The PDK used here is ASAP7 with modified .lib files: the timing, capacitance and power values were changed, while the .lef, .gds and wire RC files are unchanged. All results below are for the modified .lib, and differ from what the original PDK gives.

File: config.mk
export PLATFORM = asap7
export DESIGN_NAME = e203_ifu_irbuf_flat
export DESIGN_NICKNAME = d
export VERILOG_FILES = /design/src/rtl/e203_ifu_irbuf_pkg.sv /design/src/rtl/e203_ifu_irbuf_if.sv /design/src/rtl/e203_irbuf_fifo_ctrl.sv /design/src/rtl/e203_ifu_irbuf.sv /design/src/flat_wrapper.sv
export SDC_FILE = /design/constraint.sdc
export NUM_CORES = 1
export LEC_CHECK = 0
export BC_NLDM_LIB_FILES = /design/modified/asap7sc7p5t_AO_RVT_FF_nldm_211120.lib /design/modified/asap7sc7p5t_INVBUF_RVT_FF_nldm_220122.lib /design/modified/asap7sc7p5t_OA_RVT_FF_nldm_211120.lib /design/modified/asap7sc7p5t_SIMPLE_RVT_FF_nldm_211120.lib /design/modified/asap7sc7p5t_SEQ_RVT_FF_nldm_220123.lib
export BUFFER_PORTS_ARGS = -buffer_cell BUFx2_ASAP7_75t_R
export CAP_MARGIN = 20
export CORE_MARGIN = 1
export CORE_UTILIZATION = 50
export CORNER = BC
export DETAILED_ROUTE_END_ITERATION = 10
export PLACE_DENSITY = 0.78
export SYNTH_ARGS = -nofsm -noshare
export SYNTH_HDL_FRONTEND = slang
export SYNTH_SLANG_ARGS = --single-unit
File: constraint.sdc
# times in ps, capacitances in fF
create_clock -name clk -period 184 [get_ports clk]
set_input_delay 36.8 -clock clk [delete_from_list [all_inputs] [get_ports clk]]
set_output_delay 36.8 -clock clk [all_outputs]
set_load 0.5 [all_outputs]
File: src/rtl/e203_ifu_irbuf_pkg.sv
// Shared definitions for the IFU-to-EXU instruction buffer.
//   - Datapath widths (PC, instruction, register index).
//   - Packed entry bundle carried through the buffer and its width constant.
// Optional feature macro used by the top level: E203_IRBUF_BYPASS_EN.
package e203_ifu_irbuf_pkg;

    localparam int unsigned E203_PC_SIZE     = 32;
    localparam int unsigned E203_INSTR_SIZE  = 32;
    localparam int unsigned E203_RFIDX_WIDTH = 5;

    localparam int unsigned PC_W    = E203_PC_SIZE;
    localparam int unsigned IR_W    = E203_INSTR_SIZE;
    localparam int unsigned RFIDX_W = E203_RFIDX_WIDTH;

    // Five single-bit status flags travel with each instruction.
    localparam int unsigned E203_IRBUF_ENTRY_W = IR_W + PC_W + 2 * RFIDX_W + 5;

    typedef struct packed {
        logic [IR_W-1:0]    ir;
        logic [PC_W-1:0]    pc;
        logic               pc_vld;
        logic               misalgn;
        logic               buserr;
        logic               prdt_taken;
        logic               muldiv_b2b;
        logic [RFIDX_W-1:0] rs1idx;
        logic [RFIDX_W-1:0] rs2idx;
    } irbuf_entry_t;

endpackage

File: src/rtl/e203_ifu_irbuf_if.sv
// Valid/ready instruction bundle link used on both sides of the buffer.
//   master: drives valid + payload, receives ready.
//   slave : receives valid + payload, drives ready.
// Payload: ir, pc, pc_vld, misalgn, buserr, prdt_taken, muldiv_b2b, rs1idx, rs2idx.
interface e203_ifu_irbuf_if;
    import e203_ifu_irbuf_pkg::*;

    logic               valid;
    logic               ready;
    logic [IR_W-1:0]    ir;
    logic [PC_W-1:0]    pc;
    logic               pc_vld;
    logic               misalgn;
    logic               buserr;
    logic               prdt_taken;
    logic               muldiv_b2b;
    logic [RFIDX_W-1:0] rs1idx;
    logic [RFIDX_W-1:0] rs2idx;

    modport master (
        output valid, ir, pc, pc_vld, misalgn, buserr, prdt_taken, muldiv_b2b, rs1idx, rs2idx,
        input  ready
    );

    modport slave (
        input  valid, ir, pc, pc_vld, misalgn, buserr, prdt_taken, muldiv_b2b, rs1idx, rs2idx,
        output ready
    );

endinterface

File: src/rtl/e203_irbuf_fifo_ctrl.sv
// Generic circular-buffer pointer/counter controller.
// Ports:
//   clk, rst   : clock, synchronous active-high reset
//   flush      : empties the buffer, overrides push/pop
//   push, pop  : qualified write / read strobes
//   wp, rp     : write / read pointers (natural wrap, DEPTH is a power of two)
//   cnt        : occupied entries
//   full, empty: occupancy flags
module e203_irbuf_fifo_ctrl #(
    parameter  int unsigned DEPTH = 2,
    localparam int unsigned PtrW  = $clog2(DEPTH),
    localparam int unsigned CntW  = PtrW + 1
) (
    input  logic            clk,
    input  logic            rst,
    input  logic            flush,
    input  logic            push,
    input  logic            pop,
    output logic [PtrW-1:0] wp,
    output logic [PtrW-1:0] rp,
    output logic [CntW-1:0] cnt,
    output logic            full,
    output logic            empty
);

    logic [PtrW-1:0] wp_q, wp_d;
    logic [PtrW-1:0] rp_q, rp_d;
    logic [CntW-1:0] cnt_q, cnt_d;

    always_comb begin
        wp_d  = wp_q;
        rp_d  = rp_q;
        cnt_d = cnt_q;
        if (flush) begin
            wp_d  = '0;
            rp_d  = '0;
            cnt_d = '0;
        end else begin
            if (push) wp_d = PtrW'(wp_q + 1'b1);
            if (pop)  rp_d = PtrW'(rp_q + 1'b1);
            unique case ({push, pop})
                2'b10:   cnt_d = CntW'(cnt_q + 1'b1);
                2'b01:   cnt_d = CntW'(cnt_q - 1'b1);
                default: cnt_d = cnt_q;
            endcase
        end
    end

    // rst dominates flush.
    always_ff @(posedge clk) begin
        if (rst) begin
            wp_q  <= '0;
            rp_q  <= '0;
            cnt_q <= '0;
        end else begin
            wp_q  <= wp_d;
            rp_q  <= rp_d;
            cnt_q <= cnt_d;
        end
    end

    assign wp    = wp_q;
    assign rp    = rp_q;
    assign cnt   = cnt_q;
    assign full  = (cnt_q == CntW'(DEPTH));
    assign empty = (cnt_q == '0);

    always_ff @(posedge clk) begin
        if (!rst) begin
            assert (!(push && full))        else $error("irbuf push while full");
            assert (!(pop && empty))        else $error("irbuf pop while empty");
            assert (cnt_q <= CntW'(DEPTH))  else $error("irbuf count overflow");
        end
    end

endmodule

File: src/rtl/e203_ifu_irbuf.sv
// Instruction buffer between IFU fetch and EXU decode/dispatch.
// Holds up to DEPTH IFU bundles in FIFO order and presents the oldest to the EXU.
// Ports:
//   clk, rst : clock, synchronous active-high reset
//   flush    : accepted pipeline flush, discards all entries (and a concurrent push)
//   ifu      : slave side of the IFU bundle link (i_* signals)
//   exu      : master side towards the EXU (o_* signals)
//   count    : occupied entries
// Optional: E203_IRBUF_BYPASS_EN makes an empty buffer forward the IFU bundle
// combinationally; otherwise the outputs come purely from stored entries.
module e203_ifu_irbuf
    import e203_ifu_irbuf_pkg::*;
#(
    parameter  int unsigned DEPTH = 2,
    localparam int unsigned PtrW  = $clog2(DEPTH),
    localparam int unsigned CntW  = PtrW + 1
) (
    input  logic                   clk,
    input  logic                   rst,
    input  logic                   flush,
    e203_ifu_irbuf_if.slave        ifu,
    e203_ifu_irbuf_if.master       exu,
    output logic [CntW-1:0]        count
);

    irbuf_entry_t    mem_q [DEPTH];
    irbuf_entry_t    in_entry;
    irbuf_entry_t    head_entry;
    logic [PtrW-1:0] wp, rp;
    logic [CntW-1:0] cnt;
    logic            full, empty;
    logic            push_acc, wr_en, pop;

    always_comb begin
        in_entry            = '0;
        in_entry.ir         = ifu.ir;
        in_entry.pc         = ifu.pc;
        in_entry.pc_vld     = ifu.pc_vld;
        in_entry.misalgn    = ifu.misalgn;
        in_entry.buserr     = ifu.buserr;
        in_entry.prdt_taken = ifu.prdt_taken;
        in_entry.muldiv_b2b = ifu.muldiv_b2b;
        in_entry.rs1idx     = ifu.rs1idx;
        in_entry.rs2idx     = ifu.rs2idx;
    end

    // Never depends on exu.ready: a full buffer refuses even when popping.
    assign ifu.ready = ~full & ~flush;
    assign push_acc  = ifu.valid & ifu.ready;

`ifdef E203_IRBUF_BYPASS_EN
    logic byp_take;

    assign exu.valid  = (~empty | ifu.valid) & ~flush;
    // Bundle consumed straight through: no storage write.
    assign byp_take   = empty & push_acc & exu.ready;
    assign wr_en      = push_acc & ~byp_take;
    assign pop        = ~empty & exu.valid & exu.ready;
    assign head_entry = empty ? in_entry : mem_q[rp];
`else
    assign exu.valid  = ~empty;
    assign wr_en      = push_acc;
    assign pop        = exu.valid & exu.ready;
    assign head_entry = mem_q[rp];
`endif

    e203_irbuf_fifo_ctrl #(
        .DEPTH (DEPTH)
    ) u_fifo_ctrl (
        .clk   (clk),
        .rst   (rst),
        .flush (flush),
        .push  (wr_en),
        .pop   (pop),
        .wp    (wp),
        .rp    (rp),
        .cnt   (cnt),
        .full  (full),
        .empty (empty)
    );

    // Storage is intentionally not reset; cnt gates its visibility.
    always_ff @(posedge clk) begin
        if (wr_en) begin
            mem_q[wp] <= in_entry;
        end
    end

    always_comb begin
        exu.ir         = head_entry.ir;
        exu.pc         = head_entry.pc;
        exu.pc_vld     = head_entry.pc_vld;
        exu.misalgn    = head_entry.misalgn;
        exu.buserr     = head_entry.buserr;
        exu.prdt_taken = head_entry.prdt_taken;
        exu.muldiv_b2b = head_entry.muldiv_b2b;
        exu.rs1idx     = head_entry.rs1idx;
        exu.rs2idx     = head_entry.rs2idx;
    end

    assign count = cnt;

endmodule

File: src/flat_wrapper.sv
// flat-port wrapper written by rule: the top's interface ports become plain ports
module e203_ifu_irbuf_flat import e203_ifu_irbuf_pkg::*;
#(
    parameter  int unsigned DEPTH = 2,
    localparam int unsigned PtrW  = $clog2(DEPTH),
    localparam int unsigned CntW  = PtrW + 1
)
  (clk, rst, flush, count, ifu_valid, ifu_ir, ifu_pc, ifu_pc_vld, ifu_misalgn, ifu_buserr, ifu_prdt_taken, ifu_muldiv_b2b, ifu_rs1idx, ifu_rs2idx, ifu_ready, exu_valid, exu_ir, exu_pc, exu_pc_vld, exu_misalgn, exu_buserr, exu_prdt_taken, exu_muldiv_b2b, exu_rs1idx, exu_rs2idx, exu_ready);
  e203_ifu_irbuf_if ifu_i ();
  e203_ifu_irbuf_if exu_i ();
  input  logic clk;
  input  logic rst;
  input  logic flush;
  output logic [CntW-1:0] count;
  input wire logic [$bits(ifu_i.valid)-1:0] ifu_valid;
  input wire logic [$bits(ifu_i.ir)-1:0] ifu_ir;
  input wire logic [$bits(ifu_i.pc)-1:0] ifu_pc;
  input wire logic [$bits(ifu_i.pc_vld)-1:0] ifu_pc_vld;
  input wire logic [$bits(ifu_i.misalgn)-1:0] ifu_misalgn;
  input wire logic [$bits(ifu_i.buserr)-1:0] ifu_buserr;
  input wire logic [$bits(ifu_i.prdt_taken)-1:0] ifu_prdt_taken;
  input wire logic [$bits(ifu_i.muldiv_b2b)-1:0] ifu_muldiv_b2b;
  input wire logic [$bits(ifu_i.rs1idx)-1:0] ifu_rs1idx;
  input wire logic [$bits(ifu_i.rs2idx)-1:0] ifu_rs2idx;
  output wire logic [$bits(ifu_i.ready)-1:0] ifu_ready;
  output wire logic [$bits(exu_i.valid)-1:0] exu_valid;
  output wire logic [$bits(exu_i.ir)-1:0] exu_ir;
  output wire logic [$bits(exu_i.pc)-1:0] exu_pc;
  output wire logic [$bits(exu_i.pc_vld)-1:0] exu_pc_vld;
  output wire logic [$bits(exu_i.misalgn)-1:0] exu_misalgn;
  output wire logic [$bits(exu_i.buserr)-1:0] exu_buserr;
  output wire logic [$bits(exu_i.prdt_taken)-1:0] exu_prdt_taken;
  output wire logic [$bits(exu_i.muldiv_b2b)-1:0] exu_muldiv_b2b;
  output wire logic [$bits(exu_i.rs1idx)-1:0] exu_rs1idx;
  output wire logic [$bits(exu_i.rs2idx)-1:0] exu_rs2idx;
  input wire logic [$bits(exu_i.ready)-1:0] exu_ready;
  assign ifu_i.valid = ifu_valid;
  assign ifu_i.ir = ifu_ir;
  assign ifu_i.pc = ifu_pc;
  assign ifu_i.pc_vld = ifu_pc_vld;
  assign ifu_i.misalgn = ifu_misalgn;
  assign ifu_i.buserr = ifu_buserr;
  assign ifu_i.prdt_taken = ifu_prdt_taken;
  assign ifu_i.muldiv_b2b = ifu_muldiv_b2b;
  assign ifu_i.rs1idx = ifu_rs1idx;
  assign ifu_i.rs2idx = ifu_rs2idx;
  assign ifu_ready = ifu_i.ready;
  assign exu_valid = exu_i.valid;
  assign exu_ir = exu_i.ir;
  assign exu_pc = exu_i.pc;
  assign exu_pc_vld = exu_i.pc_vld;
  assign exu_misalgn = exu_i.misalgn;
  assign exu_buserr = exu_i.buserr;
  assign exu_prdt_taken = exu_i.prdt_taken;
  assign exu_muldiv_b2b = exu_i.muldiv_b2b;
  assign exu_rs1idx = exu_i.rs1idx;
  assign exu_rs2idx = exu_i.rs2idx;
  assign exu_i.ready = exu_ready;
  e203_ifu_irbuf #(.DEPTH(DEPTH)) u_core (.clk(clk), .rst(rst), .flush(flush), .ifu(ifu_i), .exu(exu_i), .count(count));
endmodule
File: asap7_excerpts/config.mk
# From asap7/config.mk (excerpt)
# The design's config.mk overrides what is set with ?=.
export DONT_USE_CELLS          = *x1p*_ASAP7* *xp*_ASAP7*
export DONT_USE_CELLS          += SDF* ICG*
export IO_PLACER_H             ?= M4
export IO_PLACER_V             ?= M5
export PLACE_DENSITY ?= 0.60
export MIN_ROUTING_LAYER       ?= M2
export MIN_CLK_ROUTING_LAYER   ?= M4
export MAX_ROUTING_LAYER       ?= M7
File: asap7_excerpts/tech.lef
# From asap7/lef/asap7_tech_1x_201209.lef (excerpt)
LAYER M1
  TYPE ROUTING ;
  DIRECTION VERTICAL ;
  PITCH 0.036 ;
  WIDTH 0.018 ;
END M1
LAYER M2
  TYPE ROUTING ;
  DIRECTION HORIZONTAL ;
  WIDTH 0.018 ;
  PITCH 0.045 0.036 ;
END M2
LAYER M3
  TYPE ROUTING ;
  DIRECTION VERTICAL ;
  PITCH 0.036 ;
  WIDTH 0.018 ;
END M3
LAYER M4
  TYPE ROUTING ;
  DIRECTION HORIZONTAL ;
  PITCH 0.048 ;
  WIDTH 0.024 ;
END M4
LAYER M5
  TYPE ROUTING ;
  DIRECTION VERTICAL ;
  PITCH 0.048 ;
  WIDTH 0.024 ;
END M5
LAYER M6
  TYPE ROUTING ;
  DIRECTION HORIZONTAL ;
  PITCH 0.064 ;
  WIDTH 0.032 ;
END M6
LAYER M7
  TYPE ROUTING ;
  DIRECTION VERTICAL ;
  PITCH 0.064 ;
  WIDTH 0.032 ;
  TYPE ROUTING ;
  DIRECTION VERTICAL ;
END M7
# From asap7/lef/asap7sc7p5t_28_R_1x_220121a.lef (excerpt)
SITE asap7sc7p5t
  CLASS CORE ;
  SIZE 0.054 BY 0.270 ;
END asap7sc7p5t
File: asap7_excerpts/setRC.tcl
# From asap7/setRC.tcl (excerpt)
# Resistance in kohm and capacitance in fF, per um of wire. Final timing uses extracted values instead.
set_layer_rc -layer M2 -resistance 4.62311E-02 -capacitance 1.84542E-01
set_layer_rc -layer M3 -resistance 3.63251E-02 -capacitance 1.53955E-01
set_layer_rc -layer M4 -resistance 2.03083E-02 -capacitance 1.89434E-01
set_layer_rc -layer M5 -resistance 1.93005E-02 -capacitance 1.71593E-01
set_layer_rc -layer M6 -resistance 1.18619E-02 -capacitance 1.76146E-01
set_layer_rc -layer M7 -resistance 1.25311E-02 -capacitance 1.47030E-01
set_wire_rc -signal -resistance 3.23151E-02 -capacitance 1.73323E-01
set_wire_rc -clock -resistance 5.13971E-02 -capacitance 1.44549E-01
File: asap7_excerpts/modified/cells.lib
/* modified .lib (not the original values) */
/* Excerpt of the modified library that the flow read. Cells: for some kinds of gate, the type with
   the most instances after synthesis (run 1). Some cells of the worst setup path after synthesis
   (run 1) are included. Some of that path's arcs have their delay table, with only the index points
   near the path's slews and loads. The other tables are samples, cut to their first index points.
   Units and nominal conditions, the same in each file, are given once. Other cells, attributes and
   tables are omitted. */
/* /design/modified/asap7sc7p5t_AO_RVT_FF_nldm_211120.lib (modified) */
library (asap7sc7p5t_AO_RVT_FF_nldm_211120) {
  delay_model : table_lookup;
  capacitive_load_unit (1,ff);
  leakage_power_unit : "1pW";
  time_unit : "1ps";
  voltage_unit : "1V";
  nom_voltage : 0.77;
  lu_table_template (delay_template_7x7_x1) {
    variable_1 : input_net_transition;
    variable_2 : total_output_net_capacitance;
  }
  power_lut_template (power_template_7x7_x1) {
    variable_1 : input_transition_time;
    variable_2 : total_output_net_capacitance;
  }
  cell (AO21x1_ASAP7_75t_R) {
    area : 0.08748;
    leakage_power () {
      value : 58.2307;
    }
    pin (Y) {
      direction : output;
      function : "(A1 * A2) + (B)";
      max_capacitance : 46.08;
      internal_power () {
        related_pin : "B";
        when : "(!A1 * !A2)";
        rise_power (power_template_7x7_x1) {
          index_1 ("5, 10");
          index_2 ("0.72, 1.44");
          values ( \
            "0.23667, 0.247804", \
            "0.225306, 0.234468" \
          );
        }
      }
    }
    pin (A1) {
      direction : input;
      capacitance : 0.576607;
    }
    pin (A2) {
      direction : input;
      capacitance : 0.589781;
    }
    pin (B) {
      direction : input;
      capacitance : 0.590051;
    }
  }
  cell (AOI21x1_ASAP7_75t_R) {
    area : 0.11664;
    pin (Y) {
      direction : output;
      function : "(!A1 * !B) + (!A2 * !B)";
      max_capacitance : 23.04;
      timing () {
        related_pin : "A2";
        timing_sense : negative_unate;
        timing_type : combinational;
        cell_rise (delay_template_7x7_x1) {
          index_1 ("5, 10, 20, 40");
          index_2 ("0.36, 0.72, 1.44");
          values ( \
            "7.67809, 8.7881, 10.948", \
            "9.00804, 10.1795, 12.3688", \
            "10.8981, 12.278, 14.8075", \
            "13.6339, 15.2968, 18.3612" \
          );
        }
      }
    }
    pin (A1) {
      direction : input;
      capacitance : 1.153;
    }
    pin (A2) {
      direction : input;
      capacitance : 1.01349;
    }
    pin (B) {
      direction : input;
      capacitance : 1.15471;
    }
  }
}
/* /design/modified/asap7sc7p5t_INVBUF_RVT_FF_nldm_220122.lib (modified) */
library (asap7sc7p5t_INVBUF_RVT_FF_nldm_211120) {
  lu_table_template (delay_template_7x7_x1) {
    variable_1 : input_net_transition;
    variable_2 : total_output_net_capacitance;
  }
  cell (BUFx12f_ASAP7_75t_R) {
    area : 0.26244;
    pin (Y) {
      direction : output;
      function : "A";
      max_capacitance : 368.64;
      timing () {
        related_pin : "A";
        timing_sense : positive_unate;
        timing_type : combinational;
        cell_fall (delay_template_7x7_x1) {
          index_1 ("10, 20, 40");
          index_2 ("5.76, 11.52, 23.04");
          values ( \
            "16.4872, 18.5676, 22.0622", \
            "20.069, 22.1654, 25.6808", \
            "25.2569, 27.4608, 31.0926" \
          );
        }
      }
    }
    pin (A) {
      direction : input;
      capacitance : 2.23751;
    }
  }
  cell (BUFx2_ASAP7_75t_R) {
    area : 0.0729;
    leakage_power () {
      value : 59.1454;
    }
    pin (Y) {
      direction : output;
      function : "A";
      max_capacitance : 92.16;
    }
    pin (A) {
      direction : input;
      capacitance : 0.496256;
    }
  }
  cell (INVx1_ASAP7_75t_R) {
    area : 0.04374;
    leakage_power () {
      value : 19.2436;
    }
    pin (Y) {
      direction : output;
      function : "!A";
      max_capacitance : 46.08;
    }
    pin (A) {
      direction : input;
      capacitance : 0.834134;
    }
  }
  cell (INVx2_ASAP7_75t_R) {
    area : 0.05832;
    pin (Y) {
      direction : output;
      function : "!A";
      max_capacitance : 92.16;
      timing () {
        related_pin : "A";
        timing_sense : negative_unate;
        timing_type : combinational;
        cell_fall (delay_template_7x7_x1) {
          index_1 ("20, 40, 80");
          index_2 ("1.44, 2.88, 5.76");
          values ( \
            "6.1845, 8.66417, 12.4529", \
            "7.76135, 11.1125, 16.1712", \
            "9.58954, 14.0353, 20.7588" \
          );
        }
      }
    }
    pin (A) {
      direction : input;
      capacitance : 1.61095;
    }
  }
}
/* /design/modified/asap7sc7p5t_OA_RVT_FF_nldm_211120.lib (modified) */
library (asap7sc7p5t_OA_RVT_FF_nldm_211120) {
  lu_table_template (delay_template_7x7_x1) {
    variable_1 : input_net_transition;
    variable_2 : total_output_net_capacitance;
  }
  power_lut_template (power_template_7x7_x1) {
    variable_1 : input_transition_time;
    variable_2 : total_output_net_capacitance;
  }
  cell (OA211x2_ASAP7_75t_R) {
    area : 0.11664;
    pin (Y) {
      direction : output;
      function : "(A1 * B * C) + (A2 * B * C)";
      max_capacitance : 92.16;
      timing () {
        related_pin : "A2";
        timing_sense : positive_unate;
        timing_type : combinational;
        cell_fall (delay_template_7x7_x1) {
          index_1 ("5, 10, 20, 40");
          index_2 ("1.44, 2.88, 5.76");
          values ( \
            "22.4845, 25.3097, 29.9008", \
            "23.7931, 26.607, 31.2043", \
            "26.8829, 29.6971, 34.2439", \
            "32.5773, 35.3686, 39.939" \
          );
        }
      }
    }
    pin (A1) {
      direction : input;
      capacitance : 0.551989;
    }
    pin (A2) {
      direction : input;
      capacitance : 0.581827;
    }
    pin (B) {
      direction : input;
      capacitance : 0.445757;
    }
    pin (C) {
      direction : input;
      capacitance : 0.456206;
    }
  }
  cell (OA21x2_ASAP7_75t_R) {
    area : 0.10206;
    leakage_power () {
      value : 95.8983;
    }
    pin (Y) {
      direction : output;
      function : "(A1 * B) + (A2 * B)";
      max_capacitance : 92.16;
      internal_power () {
        related_pin : "B";
        when : "(!A1 * A2)";
        rise_power (power_template_7x7_x1) {
          index_1 ("5, 10");
          index_2 ("1.44, 2.88, 5.76");
          values ( \
            "0.417879, 0.437217, 0.458767", \
            "0.406524, 0.424579, 0.447274" \
          );
        }
      }
    }
    pin (A1) {
      direction : input;
      capacitance : 0.630724;
    }
    pin (A2) {
      direction : input;
      capacitance : 0.66146;
    }
    pin (B) {
      direction : input;
      capacitance : 0.649047;
    }
  }
}
/* /design/modified/asap7sc7p5t_SIMPLE_RVT_FF_nldm_211120.lib (modified) */
library (asap7sc7p5t_SIMPLE_RVT_FF_nldm_250407) {
  lu_table_template (delay_template_7x7) {
    variable_1 : input_net_transition;
    variable_2 : total_output_net_capacitance;
  }
  cell (AND3x1_ASAP7_75t_R) {
    area : 0.08748;
    cell_leakage_power : 45.7824;
    leakage_power () {
      value : 45.7824;
    }
    pin (Y) {
      direction : output;
      function : "(A * B * C)";
      max_capacitance : 46.08;
      timing () {
        related_pin : "A";
        timing_sense : positive_unate;
        timing_type : combinational;
        cell_rise (delay_template_7x7) {
          index_1 ("5, 10, 20");
          index_2 ("0.72, 1.44, 2.88");
          values ( \
            "10.743, 12.4891, 15.4705", \
            "11.5995, 13.3358, 16.3126", \
            "13.2972, 15.0426, 18.0288" \
          );
        }
      }
    }
    pin (A) {
      direction : input;
      capacitance : 0.574923;
    }
    pin (B) {
      direction : input;
      capacitance : 0.538953;
    }
    pin (C) {
      direction : input;
      capacitance : 0.567967;
    }
  }
  cell (NAND2x1_ASAP7_75t_R) {
    area : 0.08748;
    cell_leakage_power : 55.4973;
    leakage_power () {
      value : 55.4973;
    }
    pin (Y) {
      direction : output;
      function : "(!A) + (!B)";
      max_capacitance : 46.08;
      timing () {
        related_pin : "A";
        timing_sense : negative_unate;
        timing_type : combinational;
        cell_rise (delay_template_7x7) {
          index_1 ("5, 10, 20");
          index_2 ("0.72, 1.44");
          values ( \
            "6.66925, 8.39119", \
            "8.07882, 9.81105", \
            "10.5731, 12.6342" \
          );
        }
      }
    }
    pin (A) {
      direction : input;
      capacitance : 0.938713;
    }
    pin (B) {
      direction : input;
      capacitance : 0.940078;
    }
  }
  cell (NOR2x1_ASAP7_75t_R) {
    area : 0.08748;
    cell_leakage_power : 44.9554;
    leakage_power () {
      value : 44.9554;
    }
    pin (Y) {
      direction : output;
      function : "(!A * !B)";
      max_capacitance : 46.08;
      timing () {
        related_pin : "A";
        timing_sense : negative_unate;
        timing_type : combinational;
        cell_rise (delay_template_7x7) {
          index_1 ("5, 10");
          index_2 ("0.72, 1.44, 2.88");
          values ( \
            "5.97205, 7.63477, 10.8868", \
            "7.04476, 8.76055, 12.0289" \
          );
        }
      }
    }
    pin (A) {
      direction : input;
      capacitance : 1.40538;
    }
    pin (B) {
      direction : input;
      capacitance : 1.42441;
    }
  }
  cell (OR2x2_ASAP7_75t_R) {
    area : 0.08748;
    cell_leakage_power : 64.0794;
    leakage_power () {
      value : 64.0794;
    }
    pin (Y) {
      direction : output;
      function : "(A) + (B)";
      max_capacitance : 92.16;
      timing () {
        related_pin : "A";
        timing_sense : positive_unate;
        timing_type : combinational;
        cell_rise (delay_template_7x7) {
          index_1 ("5, 10");
          index_2 ("1.44, 2.88");
          values ( \
            "15.7121, 18.3029", \
            "17.4288, 20.013" \
          );
        }
      }
    }
    pin (A) {
      direction : input;
      capacitance : 0.706166;
    }
    pin (B) {
      direction : input;
      capacitance : 0.703612;
    }
  }
}
/* /design/modified/asap7sc7p5t_SEQ_RVT_FF_nldm_220123.lib (modified) */
library (asap7sc7p5t_SEQ_RVT_FF_nldm_220123) {
  lu_table_template (delay_template_7x7) {
    variable_1 : input_net_transition;
    variable_2 : total_output_net_capacitance;
  }
  power_lut_template (passive_power_template_7x1) {
    variable_1 : input_transition_time;
  }
  cell (DFFHQNx1_ASAP7_75t_R) {
    area : 0.2916;
    leakage_power () {
      value : 99.4607;
    }
    pin (QN) {
      direction : output;
      function : "IQN";
      max_capacitance : 46.08;
      timing () {
        related_pin : "CLK";
        timing_sense : non_unate;
        timing_type : rising_edge;
        cell_rise (delay_template_7x7) {
          index_1 ("5, 10, 20");
          index_2 ("1.44, 2.88, 5.76, 11.52");
          values ( \
            "43.7617, 50.1888, 60.9464, 79.7772", \
            "45.5708, 52.0052, 62.787, 81.6332", \
            "48.6455, 55.0714, 65.8308, 84.66" \
          );
        }
      }
    }
    pin (CLK) {
      direction : input;
      capacitance : 0.480249;
      internal_power () {
        when : "(!D * !QN)";
        fall_power (passive_power_template_7x1) {
          index_1 ("5, 10");
          values ( \
            "0.912422, 0.905057" \
          );
        }
      }
    }
    pin (D) {
      direction : input;
      capacitance : 0.571642;
    }
    ff (IQN,IQNN) {
      clocked_on : "CLK";
      next_state : "!D";
    }
  }
}
The following results are with the modified .lib, not the original.
## Word level (Yosys, flattened, before mapping)

Memories as Yosys holds them, arrays and structs flattened. A register that Yosys moved wholly into a read port is not among the register bits.
Cells that the tools add are included.

- Bits in registers: 4
- Memory bits (writable): 158
- Memories: 1

- $add $sub $neg: 4
- Equality and inequality tests: 3
- Muxes and demuxes: 5
- Bitwise gates (word level): 6
- Reduce and logical (&&, ||, !) cells: 3

Memory list:

| name | words | bits a word | rd ports | clocked after Yosys merged registers in | write ports | RTL line | text |
|---|---|---|---|---|---|---|---|
| u_core.mem_q | 2 | 79 | 1 | 1 | 1 | e203_ifu_irbuf.sv:26 | `irbuf_entry_t mem_q [DEPTH];` |

Operators by type and width:

| cell | number |
|---|---|
| $eq 2x2->1 const B | 2 |
| $mux 1 | 4 |
| $pmux 2 s2 | 1 |
| $and 1x1->1 | 3 |
| $not 1->1 | 3 |
| $add 1x1->1 const B | 2 |
| $add 2x1->2 const B | 1 |
| $eq 2x1->1 const B | 1 |
| $logic_not 2->1 | 1 |
| $reduce_bool 2->1 | 1 |
| $reduce_or 2->1 | 1 |
| $sub 2x1->2 const B | 1 |

## Depth between registers and ports, before layout

Gate-level depths: netlist (run 1).

- Depth in word-level cells: 6
- Mapped depth: 7
- Gate-level depth less buffers: 4

## By module

A second synthesis (run 1) with hierarchy kept.

- Cell total of the unflattened synthesis: 900
- Area total of the unflattened synthesis: 106.317 um^2

By module, submodules not included:

| module | times used | cells each | area an instance (um^2) | sequential area each (um^2) |
|---|---|---|---|---|
| e203_ifu_irbuf | 1 | 875 | 103.197 | 46.073 |
| e203_irbuf_fifo_ctrl | 1 | 25 | 3.120 | 1.166 |

## Least setup slack after synthesis (run 1)

Ideal clock, no wire load.

- Path type: register to register
- Start point: reg u_core.u_fifo_ctrl.cnt_q[0], in the netlist u_core.u_fifo_ctrl.cnt[0]
- End point: mem u_core.mem_q[0][0] in the netlist's numbering
- Arrival time: 177.8 ps
- Data required time: 166.1 ps
- Setup slack: -11.7 ps
- Stages on the path, launching flop included: 8
- Path buffers: 3
- Path through: DFFHQNx1 -> INVx2 -> OA211x2 -> BUFx6f -> BUFx12f -> BUFx6f -> AOI21x1 -> AO21x2

- Cells in the longest elaborated chain, start to end: 6

Ends and longest elaborated chain:

| what | RTL line | text |
|---|---|---|
| start, declared | e203_irbuf_fifo_ctrl.sv:28 | `logic [CntW-1:0] cnt_q, cnt_d;` |
| start signal, assigned | e203_irbuf_fifo_ctrl.sv:58 | `cnt_q <= cnt_d;` |
| $eq 2x2->1 | e203_irbuf_fifo_ctrl.sv:65 | `assign full = (cnt_q == CntW'(DEPTH));` |
| $not 1->1 | e203_ifu_irbuf.sv:48 | `assign ifu.ready = ~full & ~flush;` |
| $and 1x1->1 | e203_ifu_irbuf.sv:48 |  |
| $and 1x1->1 | e203_ifu_irbuf.sv:49 | `assign push_acc = ifu.valid & ifu.ready;` |
| $mux 1 | e203_ifu_irbuf.sv:84 | `if (wr_en) begin` |
| $mux 1 (not written as such) | e203_ifu_irbuf.sv:85 | `mem_q[wp] <= in_entry;` |
| end, declared | e203_ifu_irbuf.sv:26 |  |

No other way between the ends.

## The excerpt's cells in the synthesized netlist (run 1)

Instances and area:

| cell | number | area (um^2) |
|---|---|---|
| DFFHQNx1 | 163 | 47.531 |
| AO21x1 | 90 | 7.873 |
| INVx1 | 85 | 3.718 |
| OA21x2 | 83 | 8.471 |
| AND3x1 | 82 | 7.173 |
| NAND2x1 | 81 | 7.086 |
| AOI21x1 | 79 | 9.215 |
| BUFx2 | 46 | 3.353 |
| BUFx12f | 2 | 0.525 |
| OA211x2 | 2 | 0.233 |
| NOR2x1 | 2 | 0.175 |
| OR2x2 | 1 | 0.087 |
| INVx2 | 1 | 0.058 |
| other types (11) | 100 | 11.022 |
| all cells | 817 | 106.521 |

## Cell delays on the worst setup path before layout (run 1)

Ideal clock, no wire load.

- Path type: register to register
- Clock arrival at the launching flip-flop: 0.0 ps

Arc by arc:

| cell | arc | edges | input slew (ps) | output load (fF) | cell delay (ps) |
|---|---|---|---|---|---|
| DFFHQNx1 | CLK -> QN | rise -> rise | 0.0 | 4.93 | 56.0 |
| INVx2 | A -> Y | rise -> fall | 44.0 | 2.72 | 11.0 |
| OA211x2 | A2 -> Y | fall -> fall | 13.8 | 1.14 | 24.4 |
| BUFx6f | A -> Y | fall -> fall | 10.6 | 8.10 | 19.4 |
| BUFx12f | A -> Y | fall -> fall | 12.3 | 12.52 | 19.7 |
| BUFx6f | A -> Y | fall -> fall | 11.8 | 10.13 | 21.0 |
| AOI21x1 | A2 -> Y | fall -> rise | 14.4 | 0.58 | 10.6 |
| AO21x2 | B -> Y | rise -> rise | 15.7 | 0.57 | 15.7 |

- Arrival time: 177.8 ps
- Data required time: 166.1 ps
- Setup slack: -11.7 ps

The following results are with the modified .lib, not the original.
==> flow_summary_export.csv, run 1 <==
group,metric,value,unit
die,die_w,16.60,um
power_and_ir_drop,clkPwrFrac,28.2,%
clocking,clockRootBuffer,"BUFx4",
die,coreArea,207.9,um^2
clocking,cts.reportedPaths.clkPinSlew,14,ps
worst_hold_path,holdPathEnd,"u_core.mem_q[1][37]$_DFFE_PP_",
sta,min_period,266.6,ps
layout,fillers,904,
worst_setup_path,worstPathMaxFanout,14,
synth,ys_top_cells_by_area,"DFFHQNx1, AOI21x1, OA21x2, AO21x1, AND3x1",
grt,grt_pass1_wl,4113,um
worst_setup_path,crit_type,"reg -> out",
placement,post_dp_cell_area,120.8,um^2
worst_setup_path,crit_slowest_cell,"DFFHQNx3",
worst_setup_path,cp_common_cell,"BUFx12f",
layout,syn_to_final_growth,40.01,%
detailed_routing,wl_per_cell,2.008,um
synth,ys_warn_count,1,
clocking,h-tree-depth,4,
power_and_ir_drop,comb_power_share,28.6,%
layout,antenna_cells,0,
detailed_routing,route.vias.total,9149,
run_status,violations,"setup timing",
detailed_routing,final_antenna_net_count,0,
die,num_io_pins,167,
synth,ys_async_sr_fraction,0,%
worst_setup_path,critPathLaunchType,"flip-flop",
sta,hold_viol,0,
die,dieHeight,16.60,um
detailed_routing,drt_first_pass_iters,4,
worst_setup_path,r2r_cells,7,
synth,synth_most_common_cell,"DFFHQNx1",
clocking,cts_buffers,17,
power_and_ir_drop,sw_frac_of_total,19.57,%
die,std_cell_rows,53,
placement,dp_hpwl,1498,um
synth,syn_avg_cell_area,0.1304,um^2
power_and_ir_drop,irDropWorstVdd,0.01433,V
grt,overflow,0,
layout,fin_cells,1332,
synth,syn_area,106.5,um^2
power_and_ir_drop,leakage,68.82,nW
sta,rsz0062_at_grt,"yes",
worst_setup_path,reg2reg_slack,-26,ps
power_and_ir_drop,power.density,35620,nW/um^2
grt,grt_pass1_vias,8436,
grt,grt_max_degree,46,
layout,final_layout_size_suffix_gt1_share,52.77,%
clocking,cts_tree,"built",
placement,gp_congestion,0.5409,
worst_setup_path,crit_path_max_incr_delay,63,ps
clocking,cts_buffer_depth,2,
sta,worstMarginPinSlew,137.1,ps
die,die_area,275.4,um^2
placement,port_buffers,166,
worst_hold_path,hold_path_class,"in -> reg",
placement,dp_cells,1068,
sta,finalMaxSlewViolations,0,
synth,syn_nets,901,
worst_setup_path,r2r_end,"u_core.mem_q[0][10]$_DFFE_PP_",
sta,fin_ws,-82.55,ps
power_and_ir_drop,seqPwrFrac,43.2,%
layout,multi_input_area,49.03,um^2
synth,synth_top_cell_area_share,44.62,%
flow_run,drv_cap,0,
sta,slew_headroom,57.17,%
sta,max_clock_freq,3752,MHz
detailed_routing,drc_errors,0,
power_and_ir_drop,internal_power,4.273,mW
detailed_routing,wl,2674,um
worst_setup_path,r2r_start,"u_core.u_fifo_ctrl.cnt[0]$_SDFFE_PP0P_",
worst_hold_path,hold_depth,4,
sta,setup_violations,242,
synth,ys_ff_latch,163,
placement,dp_slack,-14.33,ps
worst_setup_path,crit_arrival,230,ps
worst_setup_path,path_cells,"BUFx12f, BUFx12f, NAND2x1, OA21x2, BUFx2",
layout,finish.instance_area,149.1,um^2
synth,synth_top_cells_by_count,"DFFHQNx1, AO21x1, INVx1, OA21x2, AND3x1",
synth,syn_inst,817,
clocking,clk_latency,72,ps
worst_setup_path,endpoint_kind,"output pin",
detailed_routing,via_per_inst,6.869,
worst_hold_path,min_from,"ifu_pc[22]",
synth,synth_top_area_cell,"DFFHQNx1",
synth,ys_types,24,
sta,timing.final.crit_share,144.9,%
synth,seq_area_frac_synth,44.62,%
sta,finClkSkew,4.867,ps
worst_setup_path,required,147,ps
grt,grt_usage,11.34,%
layout,regArea,47.60,um^2
die,start_util,51.24,%
detailed_routing,first_iter_violations,157,
run_status,outcome,"finished, violations left",
clocking,clock_sinks,163,
synth,synth_ff_type,"DFFHQNx1",
power_and_ir_drop,switchingPower,1.040,mW
layout,layout.nets,1297,
## cell usage in the layout (no fill, tap or decap), drive strengths merged
master	instances
AND2	7
AND3	82
AND4	1
AO21	159
AO221	1
AOI21	79
BUF	462
DFFHQN	163
INV	98
NAND2	83
NOR2	2
OA21	83
OA211	4
OR2	1
OR3	1
## state kept, by name, indices dropped and copies added, names as in the netlist, named ones only
signal                  count
u_core.mem_q              158
u_core.u_fifo_ctrl.rp       1
u_core.u_fifo_ctrl.wp       1
u_core.u_fifo_ctrl.cnt      2
## what timing repair did
item                       CTS  global route
hold buffers               166             8
pin swaps                   57            44
setup buffers               19            14
setup endpoints to repair  220           242
gates resized for setup     77            50
gates cloned                21            14
hold endpoints to repair   163             8
## power by group through the flow
stage / Clock, mW / Sequential [mW] / Combinational (mW)
4_1_cts: 1.50 / 2.29 / 1.46
2_1_floorplan: 0 / 2.33 / 0.991
5_1_grt: 1.54 / 2.30 / 1.57
3_5_place_dp: 0 / 2.35 / 1.28
6_report: 1.50 / 2.29 / 1.52
3_3_place_gp: 0 / 2.34 / 1.28
## cell families after synthesis
| family | synth area share [%] |
|---|---|
| flip-flops | 44.62 |
| AND/OR/NAND/NOR | 14.41 |
| buffers and inverters | 10.01 |
| AO/OA/AOI/OAI | 30.96 |
## how the worst max path moves through the flow
stage,from,slack (ps),cells past startpoint,end
after global placement,flush,-14,6,u_core.mem_q[0][57]$_DFFE_PP_
after floorplan,u_core.u_fifo_ctrl.cnt[0]$_SDFFE_PP0P_,-8,7,u_core.mem_q[0][0]$_DFFE_PP_
after CTS,flip-flop,-80,5,exu_prdt_taken
after global routing,flip-flop,-89,5,exu_pc[20]
final,flip-flop,-83,5,exu_ir[28]
after detailed placement,u_core.u_fifo_ctrl.cnt[0]$_SDFFE_PP0P_,-14,5,u_core.mem_q[0][57]$_DFFE_PP_
## worst max-delay path, delay by kind of cell (launching register included)
kind	cells	cell delay (ps)
buf+inv	3	62
compound gates	1	18
flops	1	63
simple gates	1	8
## through the flow
step	utilization (%)	total power, mW	hold slack [ps]	TNS, ps
floorplan	-	3.326	40.70	-630.6
global placement	58.10	3.620	51.21	-1378
detailed placement	58.10	3.631	51.20	-1435
CTS	69.86	5.256	0.03637	-8717
global route	71.75	5.418	1.164	-10100
finish	71.75	5.312	2.740	-9012
## final cells by class
class,instances,share of cell area [%]
Sequential cell,163,31.92
Multi-Input combinational cell,503,32.88
Clock inverter,12,0.5572
Timing Repair Buffer,442,27.56
Tap cell,106,2.073
Clock buffer,20,2.464
Inverter,86,2.552
## routing by layer
layer	GRT usage [%]	routed length (um)	share of wire (%)
M7	0	0	0
M6	0	0	0
M5	3.117	84	3.1
M4	3.531	285	11
M3	23.62	1373	51
M2	24.77	931	35
Power figures use the tool's default switching activity.
==> inputs of run 2 (changes only) <==
- CORE_UTILIZATION: 50 -> 30
- PLACE_DENSITY: 0.78 -> 0.53
The following results are with the modified .lib, not the original.
==> run 2 against run 1 <==
Effect of this change: the flow still finishes with violations (setup timing); sequential power is essentially flat; worst setup slack lost 3.3 ps; non-clock buffer count shrank 12; via count shrank 6.0%; cell count grew 1.3%; flip-flop and latch count is the same; routed wire length shrank 0.56%; sequential share of layout area shrank 0.31 points; core utilization shrank 29 points; design area grew 0.97%; maximum frequency shrank 1.2%; critical endpoint is now exu_ir[30].
==> flow_summary_export.csv, run 2 (same netlist as run 1, synthesis figures left out) <==
group,metric,value,unit
worst_setup_path,crit_arrival,233,ps
sta,finalSetupTns,-10952,ps
detailed_routing,drt_first_pass_iters,3,
layout,final_layout_size_suffix_gt1_share,52.19,%
clocking,cts_tree,"built",
sta,min_period,269.8,ps
worst_setup_path,worstPathMaxFanout,15,
placement,dp_cells,1114,
sta,setup_violations,242,
clocking,clock_sinks,163,
placement,dp_hpwl,1713,um
die,start_util,30.43,%
clocking,h-tree-depth,4,
layout,largest_register_ffs,158,
layout,final_common_cell,"BUFx2",
clocking,cts_buffers,17,
detailed_routing,route.m3.wl,1258,um
power_and_ir_drop,finalPower,5.330,mW
detailed_routing,wl_per_cell,1.971,um
detailed_routing,via_per_inst,6.375,
detailed_routing,routed-wl-m4,215,um
placement,port_buffers,166,
clocking,clk_latency,73,ps
power_and_ir_drop,power.density,35400,nW/um^2
die,die_area,434.4,um^2
clocking,clockRootBuffer,"BUFx4",
placement,gp_congestion,0.5336,
sta,timing.final.crit_share,146.6,%
die,die_w,20.84,um
placement,dp_slack,-13.00,ps
run_status,violations,"setup timing",
detailed_routing,final_antenna_net_count,0,
die,num_io_pins,167,
grt,grt_pass1_vias,8099,
worst_setup_path,crit_type,"reg -> out",
sta,finalMaxSlewViolations,0,
grt,grt_pass1_wl,3890,um
layout,regMostFlops,"u_core.mem_q",
grt,overflow,0,
worst_setup_path,endpoint_kind,"output pin",
sta,slew_headroom,78.17,%
detailed_routing,drc_errors,0,
layout,final_cell_mix,"BUFx2, DFFHQNx1, AO21x1",
flow_run,drv_cap,0,
sta,rsz0062_at_grt,"yes",
sta,whs,8.373,ps
detailed_routing,wl,2659,um
run_status,outcome,"finished, violations left",
die,coreArea,350.1,um^2
die,dieHeight,20.84,um
detailed_routing,wl_m2,1107,um
layout,fillers,1770,
detailed_routing,route.vias.total,8600,
worst_hold_path,hold_path_class,"in -> reg",
grt,grt_usage,6.944,%
worst_setup_path,critPathLaunchType,"flip-flop",
sta,fin_ws,-85.82,ps
layout,layout.nets,1282,
power_and_ir_drop,irDropWorstVdd,0.009896,V
sta,finClkSkew,3.703,ps
detailed_routing,first_iter_violations,153,
layout,antenna_cells,0,
worst_setup_path,required,147,ps
power_and_ir_drop,leakage,68.75,nW
layout,syn_to_final_growth,41.36,%
sta,worstMarginPinSlew,69.87,ps
clocking,cts.reportedPaths.clkPinSlew,16,ps
layout,fin_cells,1349,
clocking,cts_buffer_depth,2,
sta,max_clock_freq,3706,MHz
sta,hold_viol,0,
grt,grt_max_degree,37,
die,std_cell_rows,69,
==> run 2: cell count changes in the layout (fill, tap and decap cells not counted), sizes merged <==
| cell | before | now |
|---|---|---|
| INV | 98 | 101 |
| AND2 | 7 | 6 |
| OA211 | 4 | 2 |
| BUF | 462 | 447 |
==> run 2: worst paths after layout <==
check | slack, ps | depth (start not counted) | from | end
worst max register to register | -36 | 8 | u_core.u_fifo_ctrl.cnt[0]$_SDFFE_PP0P_ | u_core.mem_q[0][47]$_DFFE_PP_
worst min register to register | 49 | 2 | u_core.u_fifo_ctrl.rp$_SDFFE_PP0P_ | flip-flop
worst min-delay path | 8 | 4 | ifu_ir[16] | u_core.mem_q[0][63]$_DFFE_PP_
worst max-delay path | -86 | 5 | flip-flop | exu_ir[30]
==> run 2: timing repair <==
action                                 in CTS  in global routing
setup endpoints to repair                  88                231
resized for setup                          23                 86
pin swaps                                   1                105
gates cloned                                1                 22
setup buffers                               4                 13
hold buffers                              163                  0
endpoints found under the hold margin     163                  0
==> run 2: layout make-up <==
class                      instances  area [um^2]  share of cell area (%)
multi-input combinational        500        48.71                   32.35
sequential                       163        47.60                   31.61
timing repair buffer             430        41.93                   27.85
tap                              138        4.024                   2.672
inverter                          86        3.805                   2.527
clock buffer                      17        3.368                   2.237
clock inverter                    15        1.137                  0.7552
==> run 2: power by group <==
part	switching, mW	internal [mW]
logic	0.384	1.16
clock network	0.548	0.954
registers	0.132	2.16
total	1.06	4.27
==> run 2: critical path, stage by stage (launching register included) <==
cell      delay [ps]
DFFHQNx3          62
BUFx6f            26
BUFx12f           23
NAND2x1            9
OA21x2            18
BUFx2             16
==> run 2: metal layers <==
layer  global-route usage (%)  vias to the layer above  share of wire [%]
M7                          0                        -                  0
M4                      2.797                       95                8.1
M5                      1.921                        0                2.9
M2                      15.98                     4641                 42
M6                          0                        0                  0
M3                      13.27                      381                 47
M1                          -                     3483                  -
==> run 2: stage by stage <==
| stage | utilization [%] | area, um^2 |
|---|---|---|
| 3_3_place_gp | 35.42 | 124.0 |
| 4_1_cts | 40.55 | 142.0 |
| 2_1_floorplan | - | 106.5 |
| 3_5_place_dp | 35.42 | 124.0 |
| 6_report | 43.01 | 150.6 |
| 5_1_grt | 43.01 | 150.6 |
==> inputs of run 3 (changes only) <==
- ABC_AREA: not set -> 1
The following results are with the modified .lib, not the original.
==> run 3 against run 2 <==
Effect of this change: the flow still finishes with violations (setup timing); flip-flop and latch count did not move; total power rose by 0.26%; via count fell by 2.9%; hold slack got worse by 3.5 ps; clock power barely moved; maximum frequency rose by 0.71%; die area rose by 10%; combinational power barely moved; critical path type unchanged; critical endpoint is now exu_ir[12]; highest routed layer unchanged.
==> flow_summary_export.csv, run 3 <==
group,metric,value,unit
worst_setup_path,endpoint_kind,"output pin",
layout,syn_to_final_growth,39.32,%
layout,fillers,1983,
detailed_routing,highest_layer,"M5",
detailed_routing,via_per_inst,5.364,
layout,antenna_cells,0,
die,die_w,21.87,um
sta,finalMaxSlewViolations,0,
layout,largest_register_ffs,158,
placement,dp_hpwl,1656,um
clocking,cts.reportedPaths.clkPinSlew,16,ps
synth,synth_xor_xnor_area_share,0,%
layout,final_cell_mix,"BUFx2, INVx1, DFFHQNx1",
synth,ys_async_sr_fraction,0,%
clocking,h-tree-depth,4,
synth,ys_top_cells_by_area,"DFFHQNx1, OAI21x1, NAND2x2, INVx1, NAND2x1",
detailed_routing,wl_m2,970,um
synth,syn_inst,958,
placement,post_dp_cell_area,136.5,um^2
synth,yosys.area_share.simple,23.13,%
layout,regMostFlops,"u_core.mem_q",
die,die_area,478.1,um^2
synth,ys_types,19,
sta,worstMarginPinSlew,56.42,ps
worst_setup_path,critPathLaunchType,"flip-flop",
clocking,cts_tree,"built",
grt,grt_pass1_vias,8163,
sta,setup_violations,146,
die,start_util,30.31,%
layout,multi_input_area,54.03,um^2
die,coreArea,390.6,um^2
sta,hold_viol,0,
synth,synth_fa_ha_area_share,0,%
power_and_ir_drop,leakage,78.93,nW
layout,regArea,47.56,um^2
synth,syn_avg_cell_area,0.1236,um^2
die,std_cell_rows,73,
layout,final_common_cell,"BUFx2",
synth,synth_top_cells_by_count,"INVx1, DFFHQNx1, OAI21x1, NAND2x1, NOR2x1",
die,dieHeight,21.87,um
worst_setup_path,worstPathMaxFanout,7,
worst_setup_path,path_cells,"BUFx6f, BUFx3, NOR2x1, AO21x1, BUFx2",
sta,whs,4.896,ps
detailed_routing,route.vias.total,8351,
run_status,violations,"setup timing",
flow_run,drv_cap,0,
worst_hold_path,hold_path_class,"in -> reg",
clocking,cts_buffer_depth,2,
grt,grt_usage,5.974,%
power_and_ir_drop,irDropWorstVdd,0.007732,V
grt,grt_max_degree,25,
clocking,clockRootBuffer,"BUFx4",
placement,port_buffers,166,
grt,overflow,0,
grt,grt_pass1_wl,3699,um
sta,finClkSkew,3.374,ps
clocking,cts_buffers,17,
worst_setup_path,crit_path_max_incr_delay,60,ps
clocking,clock_sinks,163,
detailed_routing,wl,2353,um
detailed_routing,drc_errors,0,
detailed_routing,first_iter_violations,92,
synth,synth_compound_area_share,21.77,%
synth,synth_ff_type,"DFFHQNx1",
sta,fin_ws,-83.93,ps
worst_setup_path,required,147,ps
worst_setup_path,crit_arrival,231,ps
synth,synth_top_cell_area_share,40.14,%
worst_setup_path,crit_slowest_cell,"DFFHQNx3",
sta,slew_headroom,82.37,%
worst_setup_path,crit_type,"reg -> out",
detailed_routing,drt_first_pass_iters,3,
synth,synth_most_common_cell,"INVx1",
sta,rsz0062_at_grt,"yes",
detailed_routing,wl_per_cell,1.511,um
layout,finish.instance_area,165.0,um^2
synth,ys_warn_count,1,
die,num_io_pins,167,
worst_setup_path,path_buf_inv,3,
clocking,clk_latency,74,ps
sta,min_period,267.9,ps
placement,gp_congestion,0.5343,
sta,max_clock_freq,3732,MHz
run_status,outcome,"finished, violations left",
detailed_routing,final_antenna_net_count,0,
synth,syn_area,118.4,um^2
layout,final_layout_size_suffix_gt1_share,43.09,%
synth,synth_comb_area_leader,"simple AND/OR/NAND/NOR gates",
sta,timing.final.crit_share,145.6,%
power_and_ir_drop,power.density,32400,nW/um^2
synth,seq_area_frac_synth,40.14,%
layout,layout.nets,1482,
detailed_routing,route.m3.wl,1144,um
detailed_routing,routed-wl-m4,135,um
worst_setup_path,cp_top_family,"buffers and inverters",
synth,ys_ff_latch,163,
synth,syn_nets,1042,
synth,synth_top_area_cell,"DFFHQNx1",
-- run 3: cell count changes after synthesis, sizes merged, moves of 2 or more --
cell / before / now
INV: 86 / 242
NAND2: 82 / 166
OAI21: 0 / 158
AND2: 5 / 2
AO21: 159 / 79
NAND3: 0 / 2
OA211: 2 / 0
BUF: 70 / 54
NOR2: 2 / 81
AOI21: 79 / 2
AND3: 82 / 6
OA21: 83 / 2
-- run 3: area by class of cell --
type | instances | share of cell area (%)
clock buffer | 23 | 2.333
sequential | 163 | 28.83
multi-input combinational | 499 | 32.76
timing repair buffer | 475 | 26.70
inverter | 242 | 6.434
tap | 146 | 2.581
clock inverter | 9 | 0.3624
-- run 3: repair_timing --
item / in CTS / in global routing
endpoints found under the setup margin: 92 / 152
setup buffers: 3 / 18
pin swaps: 2 / 35
cloned: 1 / 11
hold buffers: 193 / 11
hold endpoints to repair: 163 / 18
gates resized for setup: 30 / 85
-- run 3: layer usage --
layer / vias up / GRT usage (%)
M7: - / 0
M1: 3718 / -
M2: 4266 / 12.88
M6: 0 / 0
M4: 116 / 2.277
M5: 0 / 2.426
M3: 251 / 11.71
-- run 3: cells by family (layout without fill, tap and decap cells) --
| group | after synthesis | in the layout |
|---|---|---|
| flops | 163 | 163 |
| simple gates | 258 | 258 |
| buf+inv | 296 | 749 |
| compound gates | 241 | 241 |
-- run 3: worst paths after layout --
kind	cells after the start	start	to	slack (ps)
setup / recovery	5	flip-flop	exu_ir[12]	-84
hold / removal	5	ifu_ir[5]	u_core.mem_q[1][52]$_DFFE_PP_	5
setup reg to reg	9	u_core.u_fifo_ctrl.cnt[1]$_SDFFE_PP0P_	u_core.mem_q[0][32]$_DFFE_PP_	-7
hold reg to reg	3	u_core.mem_q[0][15]$_DFFE_PP_	u_core.mem_q[0][15]$_DFFE_PP_	46
-- run 3: stage by stage --
step	instances	utilization, %	setup TNS [ps]	setup slack [ps]	power [mW]
2_1_floorplan	958	-	-198.0	-3.961	3.386
3_3_place_gp	1288	34.96	-158.4	-6.294	3.679
3_5_place_dp	1288	34.96	-223.0	-6.222	3.684
4_1_cts	1517	40.13	-6970	-89.92	5.312
5_1_grt	1557	42.23	-8372	-96.89	5.504
6_report	1557	42.23	-6596	-83.93	5.344
-- run 3: report_power, final --
group	leakage, nW	internal, mW	total [mW]	switching [mW]
sequential	17.1	2.17	2.33	0.166
clock	2.61	1.00	1.49	0.494
combinational	59.3	0.960	1.52	0.558
-- run 3: tightest hold or removal path, stage by stage --
cell     delay [ps]
BUFx2            12
BUFx2            14
BUFx2            15
INVx1             9
OAI21x1           7
